<file path="config.mk">
export PLATFORM = asap7
export DESIGN_NAME = rs232_txb_cfg
export DESIGN_NICKNAME = d
export VERILOG_FILES = /design/src/rtl/rs232_txb_cfg.sv
export SDC_FILE = /design/constraint.sdc
export NUM_CORES = 1
export LEC_CHECK = 0
export ABC_CLOCK_PERIOD_IN_PS = 445
export BUFFER_PORTS_ARGS = -buffer_cell BUFx3_ASAP7_75t_R
export CAP_MARGIN = 25
export CORE_MARGIN = 1
export CORE_UTILIZATION = 60
export CORNER = BC
export DETAILED_ROUTE_END_ITERATION = 16
export PLACE_DENSITY = 0.79
export SYNTH_ARGS = -nofsm -noshare
export SYNTH_HDL_FRONTEND = slang
export SYNTH_SLANG_ARGS = --single-unit
</file>
<file path="constraint.sdc">
# times in ps, capacitances in fF
create_clock -name clk -period 445 [get_ports clk]
set_input_delay 89 -clock clk [delete_from_list [all_inputs] [get_ports clk]]
set_output_delay 89 -clock clk [all_outputs]
set_load 1 [all_outputs]
</file>
<file path="src/rtl/rs232_txb_cfg.sv">
// Buffered RS232 transmitter: a byte FIFO feeds a frame engine with per-frame data/parity/stop/baud format.
// Latency: wr at edge k -> launch/pop at edge k+1 -> start bit on txd after k+1 (2 clocks write-to-start-bit).
// Backpressure: none on wr; a write while full is dropped and sets the sticky overrun flag.
//
// Ports: clk/rst_n (async active-low); wr/data_in push a byte; div/data_bits/parity/stop2 give the line
// format, latched at frame launch; tx_en gates new launches; flush empties the FIFO; clr_ovr clears
// overrun. Status: empty/full/count (FIFO), busy (engine active), overrun (sticky). txd is the line.
module rs232_txb_cfg #(
  parameter int BufNumSlots = 63,
  parameter int DivWidth    = 16
) (
  input  logic                          clk,
  input  logic                          rst_n,
  input  logic                          wr,
  input  logic [7:0]                    data_in,
  input  logic [DivWidth-1:0]           div,
  input  logic [1:0]                    data_bits,
  input  logic [1:0]                    parity,
  input  logic                          stop2,
  input  logic                          tx_en,
  input  logic                          flush,
  input  logic                          clr_ovr,
  output logic                          empty,
  output logic                          full,
  output logic [$clog2(BufNumSlots):0]  count,
  output logic                          busy,
  output logic                          overrun,
  output logic                          txd
);

  localparam int PtrW = $clog2(BufNumSlots);
  localparam int CntW = PtrW + 1;

  typedef enum logic [2:0] {S_IDLE, S_START, S_DATA, S_PAR, S_STOP} state_t;

  // ---------------- FIFO ----------------
  logic [7:0]      mem_q [BufNumSlots];
  logic [PtrW-1:0] wr_ptr_q, wr_ptr_d, rd_ptr_q, rd_ptr_d;
  logic [CntW-1:0] count_q, count_d;
  logic            empty_q, empty_d, full_q, full_d;
  logic            overrun_q, overrun_d;
  logic            push, launch;
  logic [7:0]      head;

  assign head = mem_q[rd_ptr_q];

  always_comb begin
    push      = wr & ~full_q & ~flush;
    wr_ptr_d  = wr_ptr_q;
    rd_ptr_d  = rd_ptr_q;
    count_d   = count_q;
    overrun_d = overrun_q;
    if (push)
      wr_ptr_d = (wr_ptr_q == PtrW'(BufNumSlots - 1)) ? '0 : wr_ptr_q + PtrW'(1);
    if (launch)
      rd_ptr_d = (rd_ptr_q == PtrW'(BufNumSlots - 1)) ? '0 : rd_ptr_q + PtrW'(1);
    case ({push, launch})
      2'b10:   count_d = count_q + CntW'(1);
      2'b01:   count_d = count_q - CntW'(1);
      default: count_d = count_q;
    endcase
    if (flush) begin
      wr_ptr_d = '0;
      rd_ptr_d = '0;
      count_d  = '0;
    end
    // Setting beats clearing when both happen in one cycle.
    if (wr & full_q)  overrun_d = 1'b1;
    else if (clr_ovr) overrun_d = 1'b0;
    empty_d = (count_d == '0);
    full_d  = (count_d == CntW'(BufNumSlots));
  end

  always_ff @(posedge clk) begin
    if (push) mem_q[wr_ptr_q] <= data_in;
  end

  // ---------------- Frame engine ----------------
  state_t              state_q, state_d;
  logic [DivWidth-1:0] tmr_q, tmr_d, div_q, div_d;
  logic [2:0]          bit_idx_q, bit_idx_d;
  logic                stop_idx_q, stop_idx_d;
  logic [7:0]          shreg_q, shreg_d;
  logic [1:0]          nbits_q, nbits_d;
  logic                par_en_q, par_en_d, par_bit_q, par_bit_d;
  logic                stop2_q, stop2_d;
  logic                txd_q, txd_d;
  logic                can_launch, bit_end;
  logic [7:0]          dmask;
  logic [2:0]          last_idx;

  always_comb begin
    case (data_bits)
      2'b00:   dmask = 8'h1F;
      2'b01:   dmask = 8'h3F;
      2'b10:   dmask = 8'h7F;
      default: dmask = 8'hFF;
    endcase
  end

  assign can_launch = ~empty_q & tx_en & ~flush;
  assign bit_end    = (tmr_q == '0);
  assign last_idx   = 3'd4 + {1'b0, nbits_q};

  always_comb begin
    state_d    = state_q;
    tmr_d      = tmr_q;
    div_d      = div_q;
    bit_idx_d  = bit_idx_q;
    stop_idx_d = stop_idx_q;
    shreg_d    = shreg_q;
    nbits_d    = nbits_q;
    par_en_d   = par_en_q;
    par_bit_d  = par_bit_q;
    stop2_d    = stop2_q;
    txd_d      = txd_q;
    launch     = 1'b0;
    if (state_q != S_IDLE && !bit_end) tmr_d = tmr_q - DivWidth'(1);
    case (state_q)
      S_IDLE: if (can_launch) launch = 1'b1;
      S_START: if (bit_end) begin
        state_d   = S_DATA;
        tmr_d     = div_q;
        bit_idx_d = '0;
        txd_d     = shreg_q[0];
      end
      S_DATA: if (bit_end) begin
        tmr_d = div_q;
        if (bit_idx_q == last_idx) begin
          if (par_en_q) begin
            state_d = S_PAR;
            txd_d   = par_bit_q;
          end else begin
            state_d    = S_STOP;
            stop_idx_d = 1'b0;
            txd_d      = 1'b1;
          end
        end else begin
          bit_idx_d = bit_idx_q + 3'd1;
          shreg_d   = shreg_q >> 1;
          txd_d     = shreg_q[1];
        end
      end
      S_PAR: if (bit_end) begin
        state_d    = S_STOP;
        tmr_d      = div_q;
        stop_idx_d = 1'b0;
        txd_d      = 1'b1;
      end
      S_STOP: if (bit_end) begin
        if (stop2_q && !stop_idx_q) begin
          stop_idx_d = 1'b1;
          tmr_d      = div_q;
        end else if (can_launch) begin
          launch = 1'b1;            // back-to-back: no idle gap
        end else begin
          state_d = S_IDLE;
        end
      end
      default: state_d = S_IDLE;
    endcase
    // Launch freezes the whole line format for the frame.
    if (launch) begin
      state_d   = S_START;
      tmr_d     = div;
      div_d     = div;
      shreg_d   = head;
      nbits_d   = data_bits;
      par_en_d  = (parity == 2'b01) || (parity == 2'b10);
      par_bit_d = (^(head & dmask)) ^ (parity == 2'b10);
      stop2_d   = stop2;
      txd_d     = 1'b0;
    end
  end

  always_ff @(posedge clk or negedge rst_n) begin
    if (!rst_n) begin
      wr_ptr_q   <= '0;
      rd_ptr_q   <= '0;
      count_q    <= '0;
      empty_q    <= 1'b1;
      full_q     <= 1'b0;
      overrun_q  <= 1'b0;
      state_q    <= S_IDLE;
      tmr_q      <= '0;
      div_q      <= '0;
      bit_idx_q  <= '0;
      stop_idx_q <= 1'b0;
      shreg_q    <= '0;
      nbits_q    <= '0;
      par_en_q   <= 1'b0;
      par_bit_q  <= 1'b0;
      stop2_q    <= 1'b0;
      txd_q      <= 1'b1;
    end else begin
      wr_ptr_q   <= wr_ptr_d;
      rd_ptr_q   <= rd_ptr_d;
      count_q    <= count_d;
      empty_q    <= empty_d;
      full_q     <= full_d;
      overrun_q  <= overrun_d;
      state_q    <= state_d;
      tmr_q      <= tmr_d;
      div_q      <= div_d;
      bit_idx_q  <= bit_idx_d;
      stop_idx_q <= stop_idx_d;
      shreg_q    <= shreg_d;
      nbits_q    <= nbits_d;
      par_en_q   <= par_en_d;
      par_bit_q  <= par_bit_d;
      stop2_q    <= stop2_d;
      txd_q      <= txd_d;
    end
  end

  assign empty   = empty_q;
  assign full    = full_q;
  assign count   = count_q;
  assign busy    = (state_q != S_IDLE);
  assign overrun = overrun_q;
  assign txd     = txd_q;

endmodule

</file>
<file path="asap7_excerpts/config.mk">
# Excerpt of asap7/config.mk
# The design's config.mk overrides what is set with ?=.
export DONT_USE_CELLS          = *x1p*_ASAP7* *xp*_ASAP7*
export DONT_USE_CELLS          += SDF* ICG*
export IO_PLACER_H             ?= M4
export IO_PLACER_V             ?= M5
export PLACE_DENSITY ?= 0.60
export MIN_ROUTING_LAYER       ?= M2
export MIN_CLK_ROUTING_LAYER   ?= M4
export MAX_ROUTING_LAYER       ?= M7
</file>
<file path="asap7_excerpts/tech.lef">
# Excerpt of asap7/lef/asap7_tech_1x_201209.lef
LAYER M2
  TYPE ROUTING ;
  DIRECTION HORIZONTAL ;
  WIDTH 0.018 ;
  PITCH 0.045 0.036 ;
END M2
LAYER M3
  TYPE ROUTING ;
  DIRECTION VERTICAL ;
  PITCH 0.036 ;
  WIDTH 0.018 ;
END M3
LAYER M4
  TYPE ROUTING ;
  DIRECTION HORIZONTAL ;
  PITCH 0.048 ;
  WIDTH 0.024 ;
END M4
LAYER M5
  TYPE ROUTING ;
  DIRECTION VERTICAL ;
  PITCH 0.048 ;
  WIDTH 0.024 ;
END M5
LAYER M6
  TYPE ROUTING ;
  DIRECTION HORIZONTAL ;
  PITCH 0.064 ;
  WIDTH 0.032 ;
END M6
LAYER M7
  TYPE ROUTING ;
  DIRECTION VERTICAL ;
  PITCH 0.064 ;
  WIDTH 0.032 ;
  TYPE ROUTING ;
  DIRECTION VERTICAL ;
END M7
# Excerpt of asap7/lef/asap7sc7p5t_28_R_1x_220121a.lef
SITE asap7sc7p5t
  CLASS CORE ;
  SIZE 0.054 BY 0.270 ;
END asap7sc7p5t
</file>
<file path="asap7_excerpts/setRC.tcl">
# Excerpt of asap7/setRC.tcl
# Resistance in kohm and capacitance in fF, per um of wire. Final timing uses extracted values instead.
set_layer_rc -layer M2 -resistance 4.62311E-02 -capacitance 1.84542E-01
set_layer_rc -layer M3 -resistance 3.63251E-02 -capacitance 1.53955E-01
set_layer_rc -layer M4 -resistance 2.03083E-02 -capacitance 1.89434E-01
set_layer_rc -layer M5 -resistance 1.93005E-02 -capacitance 1.71593E-01
set_layer_rc -layer M6 -resistance 1.18619E-02 -capacitance 1.76146E-01
set_layer_rc -layer M7 -resistance 1.25311E-02 -capacitance 1.47030E-01
set_wire_rc -signal -resistance 3.23151E-02 -capacitance 1.73323E-01
set_wire_rc -clock -resistance 5.13971E-02 -capacitance 1.44549E-01
</file>
<file path="asap7_excerpts/cells.lib">
/* Excerpt of the cell library that the flow read, with its values unchanged. Cells: for some kinds
   of gate, the type with the most total area after synthesis of the first run. It also covers part
   of the worst setup path after layout of the first run. Delay tables are given for some arcs of
   that path, cut to the rows and columns near its slews and loads. Of an arc's conditions, only
   those that set its delay on the path are kept. Units and nominal conditions, the same in each
   file, are given once. Other cells, attributes and tables are omitted. */
/* asap7/lib/NLDM/asap7sc7p5t_AO_RVT_FF_nldm_211120.lib.gz */
library (asap7sc7p5t_AO_RVT_FF_nldm_211120) {
  delay_model : table_lookup;
  capacitive_load_unit (1,ff);
  leakage_power_unit : "1pW";
  time_unit : "1ps";
  voltage_unit : "1V";
  input_threshold_pct_fall : 50;
  input_threshold_pct_rise : 50;
  nom_temperature : 0;
  nom_voltage : 0.77;
  output_threshold_pct_fall : 50;
  output_threshold_pct_rise : 50;
  slew_lower_threshold_pct_fall : 10;
  slew_lower_threshold_pct_rise : 10;
  slew_upper_threshold_pct_fall : 90;
  slew_upper_threshold_pct_rise : 90;
  operating_conditions (PVT_0P77V_0C) {
    process : 1;
    temperature : 0;
    voltage : 0.77;
  }
  lu_table_template (delay_template_7x7_x1) {
    variable_1 : input_net_transition;
    variable_2 : total_output_net_capacitance;
  }
  cell (AO21x1_ASAP7_75t_R) {
    area : 0.08748;
    leakage_power () {
      value : 82.0151;
    }
    pin (Y) {
      direction : output;
      function : "(A1 * A2) + (B)";
    }
    pin (A1) {
      direction : input;
      capacitance : 0.620008;
    }
    pin (A2) {
      direction : input;
      capacitance : 0.634173;
    }
    pin (B) {
      direction : input;
      capacitance : 0.634463;
    }
  }
  cell (AO221x1_ASAP7_75t_R) {
    area : 0.1458;
    pin (Y) {
      direction : output;
      function : "(A1 * A2) + (B1 * B2) + (C)";
      timing () {
        related_pin : "A1";
        timing_sense : positive_unate;
        timing_type : combinational;
        when : "(A2 * B1 * !B2 * !C)";
        cell_fall (delay_template_7x7_x1) {
          index_1 ("5, 10, 20");
          index_2 ("1.44, 2.88, 5.76");
          values ( \
            "23.0244, 27.2727, 34.6531", \
            "23.9677, 28.2232, 35.5968", \
            "25.6388, 29.881, 37.2551" \
          );
        }
      }
    }
    pin (A1) {
      direction : input;
      capacitance : 0.524398;
    }
    pin (A2) {
      direction : input;
      capacitance : 0.490212;
    }
    pin (B1) {
      direction : input;
      capacitance : 0.570435;
    }
    pin (B2) {
      direction : input;
      capacitance : 0.537586;
    }
    pin (C) {
      direction : input;
      capacitance : 0.534412;
    }
  }
}
/* asap7/lib/NLDM/asap7sc7p5t_INVBUF_RVT_FF_nldm_220122.lib.gz */
library (asap7sc7p5t_INVBUF_RVT_FF_nldm_211120) {
  lu_table_template (delay_template_7x7_x1) {
    variable_1 : input_net_transition;
    variable_2 : total_output_net_capacitance;
  }
  cell (BUFx6f_ASAP7_75t_R) {
    area : 0.1458;
    pin (Y) {
      direction : output;
      function : "A";
      timing () {
        related_pin : "A";
        timing_sense : positive_unate;
        timing_type : combinational;
        cell_fall (delay_template_7x7_x1) {
          index_1 ("40, 80, 160");
          index_2 ("23.04, 46.08, 92.16");
          values ( \
            "30.38, 39.6808, 57.9089", \
            "37.1106, 46.4456, 64.7215", \
            "46.4533, 55.8543, 74.0139" \
          );
        }
      }
    }
    pin (A) {
      direction : input;
      capacitance : 1.33316;
    }
  }
}
/* asap7/lib/NLDM/asap7sc7p5t_OA_RVT_FF_nldm_211120.lib.gz */
library (asap7sc7p5t_OA_RVT_FF_nldm_211120) {
  lu_table_template (delay_template_7x7_x1) {
    variable_1 : input_net_transition;
    variable_2 : total_output_net_capacitance;
  }
  cell (OA21x2_ASAP7_75t_R) {
    area : 0.10206;
    pin (Y) {
      direction : output;
      function : "(A1 * B) + (A2 * B)";
      timing () {
        related_pin : "A2";
        timing_sense : positive_unate;
        timing_type : combinational;
        cell_rise (delay_template_7x7_x1) {
          index_1 ("10, 20");
          index_2 ("1.44, 2.88");
          values ( \
            "16.5926, 19.1316", \
            "19.3188, 21.8512" \
          );
        }
      }
    }
    pin (A1) {
      direction : input;
      capacitance : 0.618357;
    }
    pin (A2) {
      direction : input;
      capacitance : 0.64849;
    }
    pin (B) {
      direction : input;
      capacitance : 0.636321;
    }
  }
}
/* asap7/lib/NLDM/asap7sc7p5t_SIMPLE_RVT_FF_nldm_211120.lib.gz */
library (asap7sc7p5t_SIMPLE_RVT_FF_nldm_250407) {
  lu_table_template (delay_template_7x7) {
    variable_1 : input_net_transition;
    variable_2 : total_output_net_capacitance;
  }
  cell (NAND2x1_ASAP7_75t_R) {
    area : 0.08748;
    cell_leakage_power : 73.0228;
    leakage_power () {
      value : 73.0228;
    }
    pin (Y) {
      direction : output;
      function : "(!A) + (!B)";
    }
    pin (A) {
      direction : input;
      capacitance : 1.07898;
    }
    pin (B) {
      direction : input;
      capacitance : 1.08055;
    }
  }
  cell (OR3x1_ASAP7_75t_R) {
    area : 0.08748;
    pin (Y) {
      direction : output;
      function : "(A) + (B) + (C)";
      timing () {
        related_pin : "C";
        timing_sense : positive_unate;
        timing_type : combinational;
        cell_fall (delay_template_7x7) {
          index_1 ("10, 20, 40");
          index_2 ("0.72, 1.44, 2.88");
          values ( \
            "20.6325, 23.1986, 27.4568", \
            "22.3352, 24.8895, 29.1497", \
            "24.8863, 27.5249, 31.9081" \
          );
        }
      }
    }
    pin (A) {
      direction : input;
      capacitance : 0.653695;
    }
    pin (B) {
      direction : input;
      capacitance : 0.613187;
    }
    pin (C) {
      direction : input;
      capacitance : 0.646268;
    }
  }
  cell (XNOR2x1_ASAP7_75t_R) {
    area : 0.17496;
    pin (Y) {
      direction : output;
      function : "(A * B) + (!A * !B)";
      timing () {
        related_pin : "B";
        timing_sense : positive_unate;
        timing_type : combinational;
        when : "A";
        cell_rise (delay_template_7x7) {
          index_1 ("10, 20, 40");
          index_2 ("0.72, 1.44");
          values ( \
            "15.2475, 16.6891", \
            "16.9695, 18.4264", \
            "19.5197, 21.0044" \
          );
        }
      }
    }
    pin (A) {
      direction : input;
      capacitance : 1.68122;
    }
    pin (B) {
      direction : input;
      capacitance : 1.69924;
    }
  }
}
/* asap7/lib/NLDM/asap7sc7p5t_SEQ_RVT_FF_nldm_220123.lib */
library (asap7sc7p5t_SEQ_RVT_FF_nldm_220123) {
  cell (DFFHQNx1_ASAP7_75t_R) {
    area : 0.2916;
    leakage_power () {
      value : 150.698;
    }
    pin (QN) {
      direction : output;
      function : "IQN";
    }
    pin (CLK) {
      direction : input;
      capacitance : 0.52201;
    }
    pin (D) {
      direction : input;
      capacitance : 0.62135;
    }
    ff (IQN,IQNN) {
      clocked_on : "CLK";
      next_state : "!D";
    }
  }
}
</file>
---- Use of the excerpt's cells after synthesis of the first run ----
cells by type
  cell              number  area (um2)
  DFFHQNx1          504     146.966
  AO21x1            441     38.579
  NAND2x1           412     36.042
  OA21x2            212     21.637
  OR3x1             73      6.386
  BUFx6f            9       1.312
  XNOR2x1           4       0.700
  AO221x1           4       0.583
  other types (38)  1,543   159.884
  total             3,202   412.089

---- Cell delays on the worst setup path of the routed design of the first run ----
Loads are pin plus wire capacitance. Wire resistance can move a delay away from a plain table lookup.
launch
  kind .................................... register to register
  clock arrival at the launching flip-flop .. 77.8 ps
arc by arc
  cell         pins       edge in and out  input wire delay (ps)  slew at the input (ps)  fanout  load capacitance (fF)  cell delay (ps)
  DFFASRHQNx1  CLK -> QN  rise -> fall     0.0                    14.8                    6       7.04                   62.3
  BUFx6f       A -> Y     fall -> fall     0.8                    48.4                    81      79.07                  27.7
  OA211x2      C -> Y     fall -> fall     78.6                   248.4                   1       1.10                   82.2
  OR3x1        C -> Y     fall -> fall     0.1                    16.7                    1       1.10                   23.1
  AO21x1       A1 -> Y    fall -> fall     0.1                    11.2                    1       1.49                   18.3
  AO221x1      A1 -> Y    fall -> fall     0.3                    11.6                    2       3.12                   28.7
  OA211x2      B -> Y     fall -> fall     1.1                    22.1                    1       1.01                   30.1
  XNOR2x2      B -> Y     fall -> fall     0.1                    10.0                    1       1.20                   19.2
  NAND2x1      B -> Y     fall -> rise     0.1                    8.2                     1       2.48                   12.0
  XNOR2x1      B -> Y     rise -> rise     0.5                    20.6                    1       0.78                   17.1
  OA21x2       A2 -> Y    rise -> rise     0.1                    13.3                    1       0.69                   16.2
end of the path
  arrival ................................. 496.5 ps
  data required time ...................... 509.4 ps
  setup slack ............................. 12.9 ps

==> results of run 1 <==
power by group:
part           internal [mW]  switching, mW  leakage [nW]
Clock                  0.774          0.710          12.6
Combinational          0.402          0.325           197
Sequential              2.16          0.144          74.2
Total                   3.33           1.18           284
state kept, by name (all words and copies together) (netlist names):
| signal | flops |
|---|---|
| count | 7 |
| tmr_q | 16 |
| div_q | 16 |
| wr_ptr_q | 6 |
| bit_idx_q | 3 |
| par_bit_q | 1 |
| nbits_q | 2 |
| shreg_q | 8 |
| mem_q | 504 |
| empty | 1 |
| rd_ptr_q | 6 |
| stop_idx_q | 1 |
| full | 1 |
| txd | 1 |
| overrun | 1 |
| par_en_q | 1 |
| stop2_q | 1 |
| state_q | 3 |
placed cells by master (no fill, tap or decap), drive strengths merged, types with 75 or more instances in the layout:
cell       Yosys  routed
AND2         109     109
AND3          80      80
DFFASRHQN     75      75
INV          247     257
BUF          265     120
NOR2         354     354
TIEHI          1      75
AO21         441     441
OA211        215     215
DFFHQN       504     504
OA21         212     212
NAND2        412     412
through the flow:
stage / hold slack, ps / instances / utilization (%) / total power [mW] / setup slack (ps)
finish: 12.56 / 3383 / 62.37 / 4.512 / 12.94
global route: 8.092 / 3383 / 62.37 / 4.603 / 28.77
CTS: 7.160 / 3383 / 62.37 / 4.512 / 74.00
detailed placement: 38.48 / 3328 / 60.43 / 3.087 / 79.79
global placement: 37.30 / 3327 / 60.38 / 3.076 / 76.48
floorplan: 36.30 / 3276 / - / 3.007 / 86.82
cell families (layout without fill, tap and decap cells):
| kind of cell | Yosys count | in the layout | share of synthesized area (%) |
|---|---|---|---|
| AND/OR/NAND/NOR | 1100 | 1100 | 23.76 |
| AO/OA/AOI/OAI | 982 | 982 | 24.90 |
| flip-flops | 579 | 579 | 42.56 |
| buffers and inverters | 512 | 378 | 7.642 |
| XOR/XNOR | 27 | 27 | 1.068 |
| adder cells (fa/ha/maj) | 1 | 1 | 0.04953 |
| other | 1 | 75 | 0.01061 |
synthesized netlist by cell type (5+ instances only):
library cell / n / share of area [%]
BUFx6f: 9 / 0.32
AO32x1: 13 / 0.37
AOI221x1: 9 / 0.45
OA211x2: 215 / 6.1
NAND3x1: 6 / 0.23
AO21x1: 441 / 9.4
OR3x1: 73 / 1.5
BUFx2: 225 / 4.0
BUFx4f: 7 / 0.20
DFFASRHQNx1: 75 / 6.9
XOR2x2: 9 / 0.35
AND2x2: 108 / 2.3
NOR2x1: 353 / 7.5
DFFHQNx1: 504 / 36
OR5x1: 5 / 0.14
BUFx3: 24 / 0.51
OA33x2: 17 / 0.60
INVx1: 244 / 2.6
OR2x2: 22 / 0.47
AO33x2: 9 / 0.32
OAI21x1: 16 / 0.45
NAND2x1: 412 / 8.7
AND4x1: 19 / 0.47
XNOR2x2: 13 / 0.51
OA31x2: 6 / 0.32
AO211x2: 14 / 0.79
OR4x1: 12 / 0.30
AOI21x1: 22 / 0.62
OA21x2: 212 / 5.3
AND3x1: 80 / 1.7
area by class of cell:
type                       count  area (µm²)
fill                        3301       254.9
multi-input combinational   2110       205.2
sequential                   579       175.4
clock buffer                  44       11.87
inverter                     247       10.86
timing repair buffer          76       7.640
tap                          241       7.028
tie                           75       3.281
clock inverter                11       1.268
worst min path at each step:
| stage | startpoint | endpoint | cells after the start |
|---|---|---|---|
| 6_report | rst_n | tmr_q[11]$_DFF_PN0_ | 1 |
| 5_1_grt | rst_n | div_q[4]$_DFFE_PN0P_ | 1 |
| 4_1_cts | rst_n | div_q[4]$_DFFE_PN0P_ | 1 |
| 3_5_place_dp | div_q[15]$_DFFE_PN0P_ | div_q[15]$_DFFE_PN0P_ | 1 |
| 3_3_place_gp | div_q[15]$_DFFE_PN0P_ | div_q[15]$_DFFE_PN0P_ | 1 |
| 2_1_floorplan | div_q[15]$_DFFE_PN0P_ | div_q[15]$_DFFE_PN0P_ | 1 |
worst max-delay path, cell delays in order (launching register included):
cell and delay (ps):
DFFASRHQNx1 62, BUFx6f 28, OA211x2 82, OR3x1 23, AO21x1 18, AO221x1 29
OA211x2 30, XNOR2x2 19, NAND2x1 12, XNOR2x1 17, OA21x2 16
layer usage:
metal  global-route usage, %  vias to the layer above  routed length, µm
M6                         0                        0                  4
M2                     31.39                    15390               3175
M5                     1.793                        4                178
M7                         0                        -                  0
M4                     2.753                      160               1103
M3                     27.08                     1977               4397
M1                         -                    10470                  -
==> flow_metrics.py, run 1 <==
metrics = {
    "cts": {
        "clock_path_buffers": 3,
        "numCtsBuffers": 30,
        "cts.htree.levels": 1,
        "ctsRootBufferMaster": "BUFx8",
        "hold_buffers": 0,
        "cts_setup_buffers": 0,
        "clk_pin_slew_worst_paths_ps": 21,
        "cts.sinks": 579,
        "clock_latency_ps": 82,
        "post_cts_resized": 0,
        "tritoncts": "built",
    },
    "pwr": {
        "power.density_nw_per_um2": 10680,
        "ir_drop_v": 0.005304,
        "power_leakage_nw": 283.8,
    },
    "yosys": {
        "synth_area_per_cell_um2": 0.1287,
        "yosys_warnings": 1,
        "async_reset_ff_share_pct": 12.95,
        "syn_area_um2": 412.1,
        "synthCells": 3202,
        "synth_ff_type": "DFFHQNx1",
        "ys_ff_latch": 579,
        "synth_cell_type_count": 46,
        "seq_area_frac_synth_pct": 42.56,
    },
    "worst_setup_path": {
        "startpoint": "rd_ptr_q[0]$_DFFE_PN0P_",
        "rrSetupSlack_ps": 13,
        "crit_end": "par_bit_q$_DFFE_PN0P_",
        "r2r_end": "par_bit_q$_DFFE_PN0P_",
        "endpoint_kind": "flip-flop",
        "criticalPathCategory": "flip-flop to flip-flop",
        "cp.arrival_ps": 496,
        "r2r_cells": 10,
        "r2r-start": "rd_ptr_q[0]$_DFFE_PN0P_",
        "worst_setup_path_start_kind": "flip-flop",
        "cp_data_required_time_ps": 509,
        "critPathMaxFanout": 81,
    },
    "route": {
        "drtPass1Iterations": 5,
        "drt_first_iter_violations": 756,
        "wl_per_cell_um": 2.619,
        "routed_wl_mm": 8.859,
        "num_vias": 28000,
        "ant_nets": 0,
        "drcViolationCount": 0,
        "vias_per_cell": 8.277,
    },
    "grt": {
        "grt_overflow": 0,
        "grt_pass1_vias": 24440,
        "grt_pass1_wl_mm": 13.41,
        "grt_start_max_net_pins": 172,
        "grtUsageTotal_pct": 12.96,
    },
    "sta": {
        "finalSetupTns_ps": 0,
        "hold_viol_final": 0,
        "period_needed_ps": 432.1,
        "rsz0062_at_grt": "false",
        "relSlewSlack_pct": 20.51,
        "worst_pin_slew_ps": 254.4,
        "setup_viol": 0,
        "fin_worst_skew_ps": 11.30,
        "fmax_mhz": 2314,
        "drv_slew": 0,
        "finalCritPeriodShare_pct": 97.09,
    },
    "worst_hold_path": {
        "worst_hold_path_type": "primary input to async pin",
    },
    "floorplan": {
        "pin_count": 47,
        "die_h_um": 28.21,
        "dieArea_um2": 795.6,
        "placementRows": 96,
        "core_area_um2": 677.4,
        "start_util_pct": 60.83,
        "fp.dieW_um": 28.21,
    },
    "placed_design": {
        "numPortBuffers": 46,
        "place_hpwl_mm": 5.722,
        "placed_area_um2": 409.4,
        "place.gp.congestion": 0.6219,
    },
    "flow_run": {
        "max_cap_viol_count": 0,
    },
    "finish": {
        "drive_gt1_share_pct": 24.25,
        "stdcell_area_um2": 422.5,
        "nets": 3155,
        "syn2layout_area_growth_pct": 2.526,
        "diodes": 0,
    },
    "outcome": {
        "status": "complete, no violations",
    },
}
Note: power is estimated with default switching activity, not from simulation.
==> run 2: changes to the inputs <==
Settings changed: GPL_TIMING_DRIVEN from default to 0, PLACE_DENSITY 0.79 to 0.8.
==> flow_metrics.py, run 2 (same netlist as run 1, synthesis figures left out) <==
metrics = {
    "cts": {
        "hold_buffers": 0,
        "clock_latency_ps": 85,
        "post_cts_resized": 0,
        "tritoncts": "built",
        "ctsRootBufferMaster": "BUFx8",
        "clk_pin_slew_worst_paths_ps": 16,
        "cts.sinks": 579,
        "clock_path_buffers": 3,
        "cts.htree.levels": 1,
        "cts_setup_buffers": 0,
        "numCtsBuffers": 29,
    },
    "worst_setup_path": {
        "r2r_end": "par_bit_q$_DFFE_PN0P_",
        "criticalPathCategory": "flip-flop to flip-flop",
        "rrSetupSlack_ps": 62,
        "critPathMaxFanout": 10,
        "r2r-start": "rd_ptr_q[0]$_DFFE_PN0P_",
        "crit_end": "par_bit_q$_DFFE_PN0P_",
        "endpoint_kind": "flip-flop",
        "cp_data_required_time_ps": 511,
        "r2r_cells": 13,
        "startpoint": "rd_ptr_q[0]$_DFFE_PN0P_",
        "cp.arrival_ps": 449,
        "worst_setup_path_start_kind": "flip-flop",
    },
    "finish": {
        "drive_gt1_share_pct": 29.31,
        "final_common_cell": "DFFHQNx1",
        "fill_cells": 3414,
        "final_util_pct": 64.71,
        "nets": 3381,
        "regMostFlops": "mem_q",
        "syn2layout_area_growth_pct": 6.379,
        "finalNonFillerCells": 3609,
        "largest_reg_flops": 504,
        "diodes": 0,
        "top_regs": "mem_q (504), div_q (16), tmr_q (16)",
        "most-common-layout-cells": "DFFHQNx1, AO21x1, NAND2x1",
    },
    "grt": {
        "grtUsageTotal_pct": 19.04,
        "grt_overflow": 0,
        "grt_start_max_net_pins": 49,
        "grt_pass1_vias": 27420,
        "grt_pass1_wl_mm": 17.98,
    },
    "floorplan": {
        "pin_count": 47,
        "placementRows": 96,
        "core_area_um2": 677.4,
        "start_util_pct": 60.83,
        "fp.dieW_um": 28.21,
        "die_h_um": 28.21,
        "dieArea_um2": 795.6,
    },
    "pwr": {
        "ir_drop_v": 0.007032,
        "power.density_nw_per_um2": 10340,
        "power_frac_seq_pct": 50.2,
        "clkPwrFrac_pct": 32.0,
        "p_int_mw": 3.312,
        "switching_share_pct": 26.91,
        "power_frac_comb_pct": 17.8,
        "power_leakage_nw": 301.0,
        "total_power_mw": 4.532,
        "power.net_switching_mw": 1.219,
    },
    "sta": {
        "hold_viol_final": 0,
        "finalCritPeriodShare_pct": 86.17,
        "worst_pin_slew_ps": 79.05,
        "rsz0062_at_grt": "false",
        "hold_ws_ps": 12.39,
        "fmax_mhz": 2608,
        "setup_viol": 0,
        "fin_worst_skew_ps": 11.89,
        "period_needed_ps": 383.5,
        "relSlewSlack_pct": 75.30,
        "drv_slew": 0,
        "finalSetupTns_ps": 0,
    },
    "route": {
        "drtPass1Iterations": 5,
        "wl_m2_mm": 3.742,
        "vias_per_cell": 8.953,
        "routed_wl_mm": 13.09,
        "routed.top_layer": "M7",
        "num_vias": 32310,
        "drcViolationCount": 0,
        "ant_nets": 0,
        "wl_per_cell_um": 3.627,
        "drt_first_iter_violations": 1135,
        "dr_wl_m4_mm": 2.579,
        "wl_m3_mm": 5.886,
    },
    "worst_hold_path": {
        "worst_hold_path_type": "primary input to async pin",
    },
    "outcome": {
        "status": "complete, no violations",
    },
    "flow_run": {
        "max_cap_viol_count": 0,
    },
    "placed_design": {
        "numPortBuffers": 37,
        "place_inst": 3555,
        "place_hpwl_mm": 9.235,
        "place.gp.congestion": 0.7056,
    },
}
## run 2: changes by cell type in the layout (fill, tap and decap cells not counted), sizes merged
cell,delta
BUF,+225
INV,+1
## run 2: area by class of cell
cell class	count	area, µm²	share of cell area, %
tie	75	3.281	0.7483
timing repair buffer	38	3.558	0.8115
multi-input combinational	2110	205.2	46.80
inverter	247	10.86	2.478
tap	241	7.028	1.603
sequential	579	175.4	40.01
clock inverter	12	1.196	0.2727
buffer	265	20.63	4.706
clock buffer	42	11.27	2.571
## run 2: critical path, stage by stage, from the launching register on
cell and delay (ps):
DFFASRHQNx1 43, BUFx6f 18, BUFx3 23, BUFx3 29
BUFx2 36, OA211x2 32, OR3x1 25, AND3x1 18
OR4x1 29, NAND3x1 24, XNOR2x2 32, NAND2x1 10
XNOR2x1 17, OA21x2 16
## run 2: stage by stage
step	area, µm²	setup slack (ps)
6_report	438.4	61.54
5_1_grt	438.4	62.82
4_1_cts	438.4	73.65
3_5_place_dp	425.9	59.57
3_3_place_gp	425.6	63.20
2_1_floorplan	415.3	86.82
## run 2: how the worst min path moves through the flow
stage	start	endpoint	slack, ps	cells after the start
6_report	rst_n	tmr_q[4]$_DFF_PN0_	12	1
2_1_floorplan	div_q[15]$_DFFE_PN0P_	div_q[15]$_DFFE_PN0P_	36	1
4_1_cts	rst_n	div_q[4]$_DFFE_PN0P_	12	1
3_5_place_dp	div_q[15]$_DFFE_PN0P_	div_q[15]$_DFFE_PN0P_	38	1
3_3_place_gp	div_q[15]$_DFFE_PN0P_	div_q[15]$_DFFE_PN0P_	37	1
5_1_grt	rst_n	tmr_q[5]$_DFF_PN0_	12	1
## run 2: power groups by stage
stage               Clock, mW  Combinational, mW  Sequential, mW
finish                   1.45              0.806            2.28
global route             1.48              0.825            2.28
CTS                      1.43              0.792            2.28
detailed placement          0              0.788            2.35
global placement            0              0.775            2.34
floorplan                   0              0.676            2.33
## run 2: routing by layer
| metal | global-route usage [%] | vias to the layer above |
|---|---|---|
| M6 | 1.111 | 15 |
| M5 | 5.690 | 104 |
| M2 | 40.96 | 16950 |
| M3 | 36.52 | 3685 |
| M4 | 9.605 | 634 |
| M1 | - | 10920 |
| M7 | 0.6243 | - |
==> run 3: changes to the inputs <==
Settings changed: ABC_CLOCK_PERIOD_IN_PS 445 to 360.
Clock period 445 ps to 360 ps, I/O delays scaled along.
==> flow_metrics.py, run 3 (same netlist as run 1, synthesis figures left out) <==
metrics = {
    "floorplan": {
        "pin_count": 47,
        "start_util_pct": 60.83,
        "core_area_um2": 677.4,
        "dieArea_um2": 795.6,
        "die_h_um": 28.21,
        "fp.dieW_um": 28.21,
        "placementRows": 96,
    },
    "grt": {
        "grt_pass1_vias": 27450,
        "grtUsageTotal_pct": 19.05,
        "grt_start_max_net_pins": 49,
        "grt_pass1_wl_mm": 17.99,
        "grt_overflow": 0,
    },
    "cts": {
        "numCtsBuffers": 29,
        "clock_latency_ps": 83,
        "tritoncts": "built",
        "clk_pin_slew_worst_paths_ps": 16,
        "ctsRootBufferMaster": "BUFx8",
        "cts.htree.levels": 1,
        "cts.sinks": 579,
        "clock_path_buffers": 3,
    },
    "pwr": {
        "power.density_nw_per_um2": 12750,
        "total_power_mw": 5.608,
        "power_frac_seq_pct": 50.1,
        "power.net_switching_mw": 1.510,
        "clkPwrFrac_pct": 32.0,
        "p_int_mw": 4.098,
        "ir_drop_v": 0.008486,
        "power_frac_comb_pct": 17.9,
        "power_leakage_nw": 303.4,
        "switching_share_pct": 26.92,
    },
    "finish": {
        "final_common_cell": "DFFHQNx1",
        "syn2layout_area_growth_pct": 6.698,
        "largest_reg_flops": 504,
        "top_regs": "mem_q (504), div_q (16), tmr_q (16)",
        "fill_cells": 3403,
        "nets": 3386,
        "most-common-layout-cells": "DFFHQNx1, AO21x1, NAND2x1",
        "drive_gt1_share_pct": 29.44,
        "diodes": 0,
        "regMostFlops": "mem_q",
    },
    "outcome": {
        "violations": "setup timing",
        "status": "finished with violations",
    },
    "sta": {
        "relSlewSlack_pct": 75.14,
        "hold_viol_final": 0,
        "hold_ws_ps": 3.547,
        "drv_slew": 0,
        "worst_pin_slew_ps": 79.54,
        "fmax_mhz": 2717,
        "fin_worst_skew_ps": 9.556,
        "setup_slack_ps": -8.090,
        "rsz0062_at_grt": "true",
        "finalCritPeriodShare_pct": 102.2,
        "period_needed_ps": 368.1,
        "setup_viol": 1,
    },
    "placed_design": {
        "place_hpwl_mm": 9.235,
        "numPortBuffers": 37,
        "place.gp.congestion": 0.7056,
    },
    "worst_setup_path": {
        "critPathMaxFanout": 10,
        "crit_chain": "BUFx6f > BUFx4f > BUFx6f > BUFx4f > OA211x2 > OR3x1 > AND3x1 > OA33x2 > NAND3x2 > XNOR2x2 > NAND2x1 > XNOR2x1 > OA21x2",
        "cp_data_required_time_ps": 426,
        "crit_family": "buffers and inverters",
        "endpoint_kind": "flip-flop",
        "path_buf_inv": 4,
        "worst_setup_path_start_kind": "flip-flop",
        "cp.arrival_ps": 434,
        "crit_slowest_cell": "DFFASRHQNx1",
        "max_stage_delay_ps": 49,
        "criticalPathCategory": "flip-flop to flip-flop",
    },
    "flow_run": {
        "max_cap_viol_count": 0,
    },
    "route": {
        "num_vias": 32220,
        "ant_nets": 0,
        "drt_first_iter_violations": 1244,
        "drtPass1Iterations": 7,
        "drcViolationCount": 0,
        "vias_per_cell": 8.916,
        "routed_wl_mm": 13.08,
        "wl_per_cell_um": 3.620,
    },
    "worst_hold_path": {
        "worst_hold_path_type": "primary input to flip-flop",
    },
}
run 3: changes by cell type in the layout (fill, tap and decap cells not counted), sizes merged:
cell and delta:
BUF +5
run 3: worst paths after layout:
path	start	endpoint	slack [ps]	cells past startpoint
worst max-delay path	rd_ptr_q[1]$_DFFE_PN0P_	par_bit_q$_DFFE_PN0P_	-8	13
worst min-delay path	div[2]	div_q[2]$_DFFE_PN0P_	4	2
worst max register to register	rd_ptr_q[1]$_DFFE_PN0P_	par_bit_q$_DFFE_PN0P_	-8	13
worst min register to register	div_q[9]$_DFFE_PN0P_	div_q[9]$_DFFE_PN0P_	39	1
max in group asynchronous	rst_n	txd$_DFFE_PN1P_	279	3
min in group asynchronous	rst_n	div_q[4]$_DFFE_PN0P_	7	2
run 3: metrics by stage:
stage | instance area [µm²] | setup TNS, ps | instances | setup WS [ps] | util [%]
2_1_floorplan | 415.3 | 0 | 3276 | 18.82 | -
3_5_place_dp | 425.9 | -16.40 | 3555 | -8.435 | 62.87
3_3_place_gp | 425.6 | -12.53 | 3554 | -7.726 | 62.82
6_report | 439.7 | -8.090 | 3614 | -8.090 | 64.90
4_1_cts | 439.1 | 0 | 3614 | 0.2781 | 64.82
5_1_grt | 439.7 | -7.443 | 3614 | -7.443 | 64.90
run 3: power groups by stage:
stage / sequential [mW] / clock [mW] / combinational [mW]
detailed placement: 2.90 / 0 / 0.974
global route: 2.82 / 1.83 / 1.03
global placement: 2.90 / 0 / 0.958
CTS: 2.81 / 1.77 / 0.987
floorplan: 2.88 / 0 / 0.836
finish: 2.81 / 1.79 / 1.00
run 3: what timing repair did:
action | in CTS | in global routing
hold buffers | 4 | 0
setup buffers | 1 | 1
endpoints found under the hold margin | 27 | 0
gates resized for setup | 10 | 21
pin swaps | 1 | 1
endpoints found under the setup margin | 2 | 2
run 3: final cells by class:
cell class | instances | area (µm²) | share of cell area [%]
multi-input combinational | 2110 | 205.3 | 46.69
tap | 241 | 7.028 | 1.598
sequential | 579 | 175.4 | 39.89
timing repair buffer | 44 | 4.024 | 0.9152
clock buffer | 42 | 11.27 | 2.563
tie | 75 | 3.281 | 0.7461
inverter | 247 | 10.86 | 2.470
buffer | 264 | 21.35 | 4.855
clock inverter | 12 | 1.196 | 0.2719
run 3: per-layer routing:
metal | wire [µm] | vias to the layer above | track usage (%)
M1 | - | 10930 | -
M2 | 3742 | 16980 | 41.05
M3 | 5926 | 3645 | 36.58
M4 | 2625 | 555 | 9.533
M5 | 616 | 101 | 5.655
M6 | 118 | 15 | 1.111
M7 | 54 | - | 0.6243
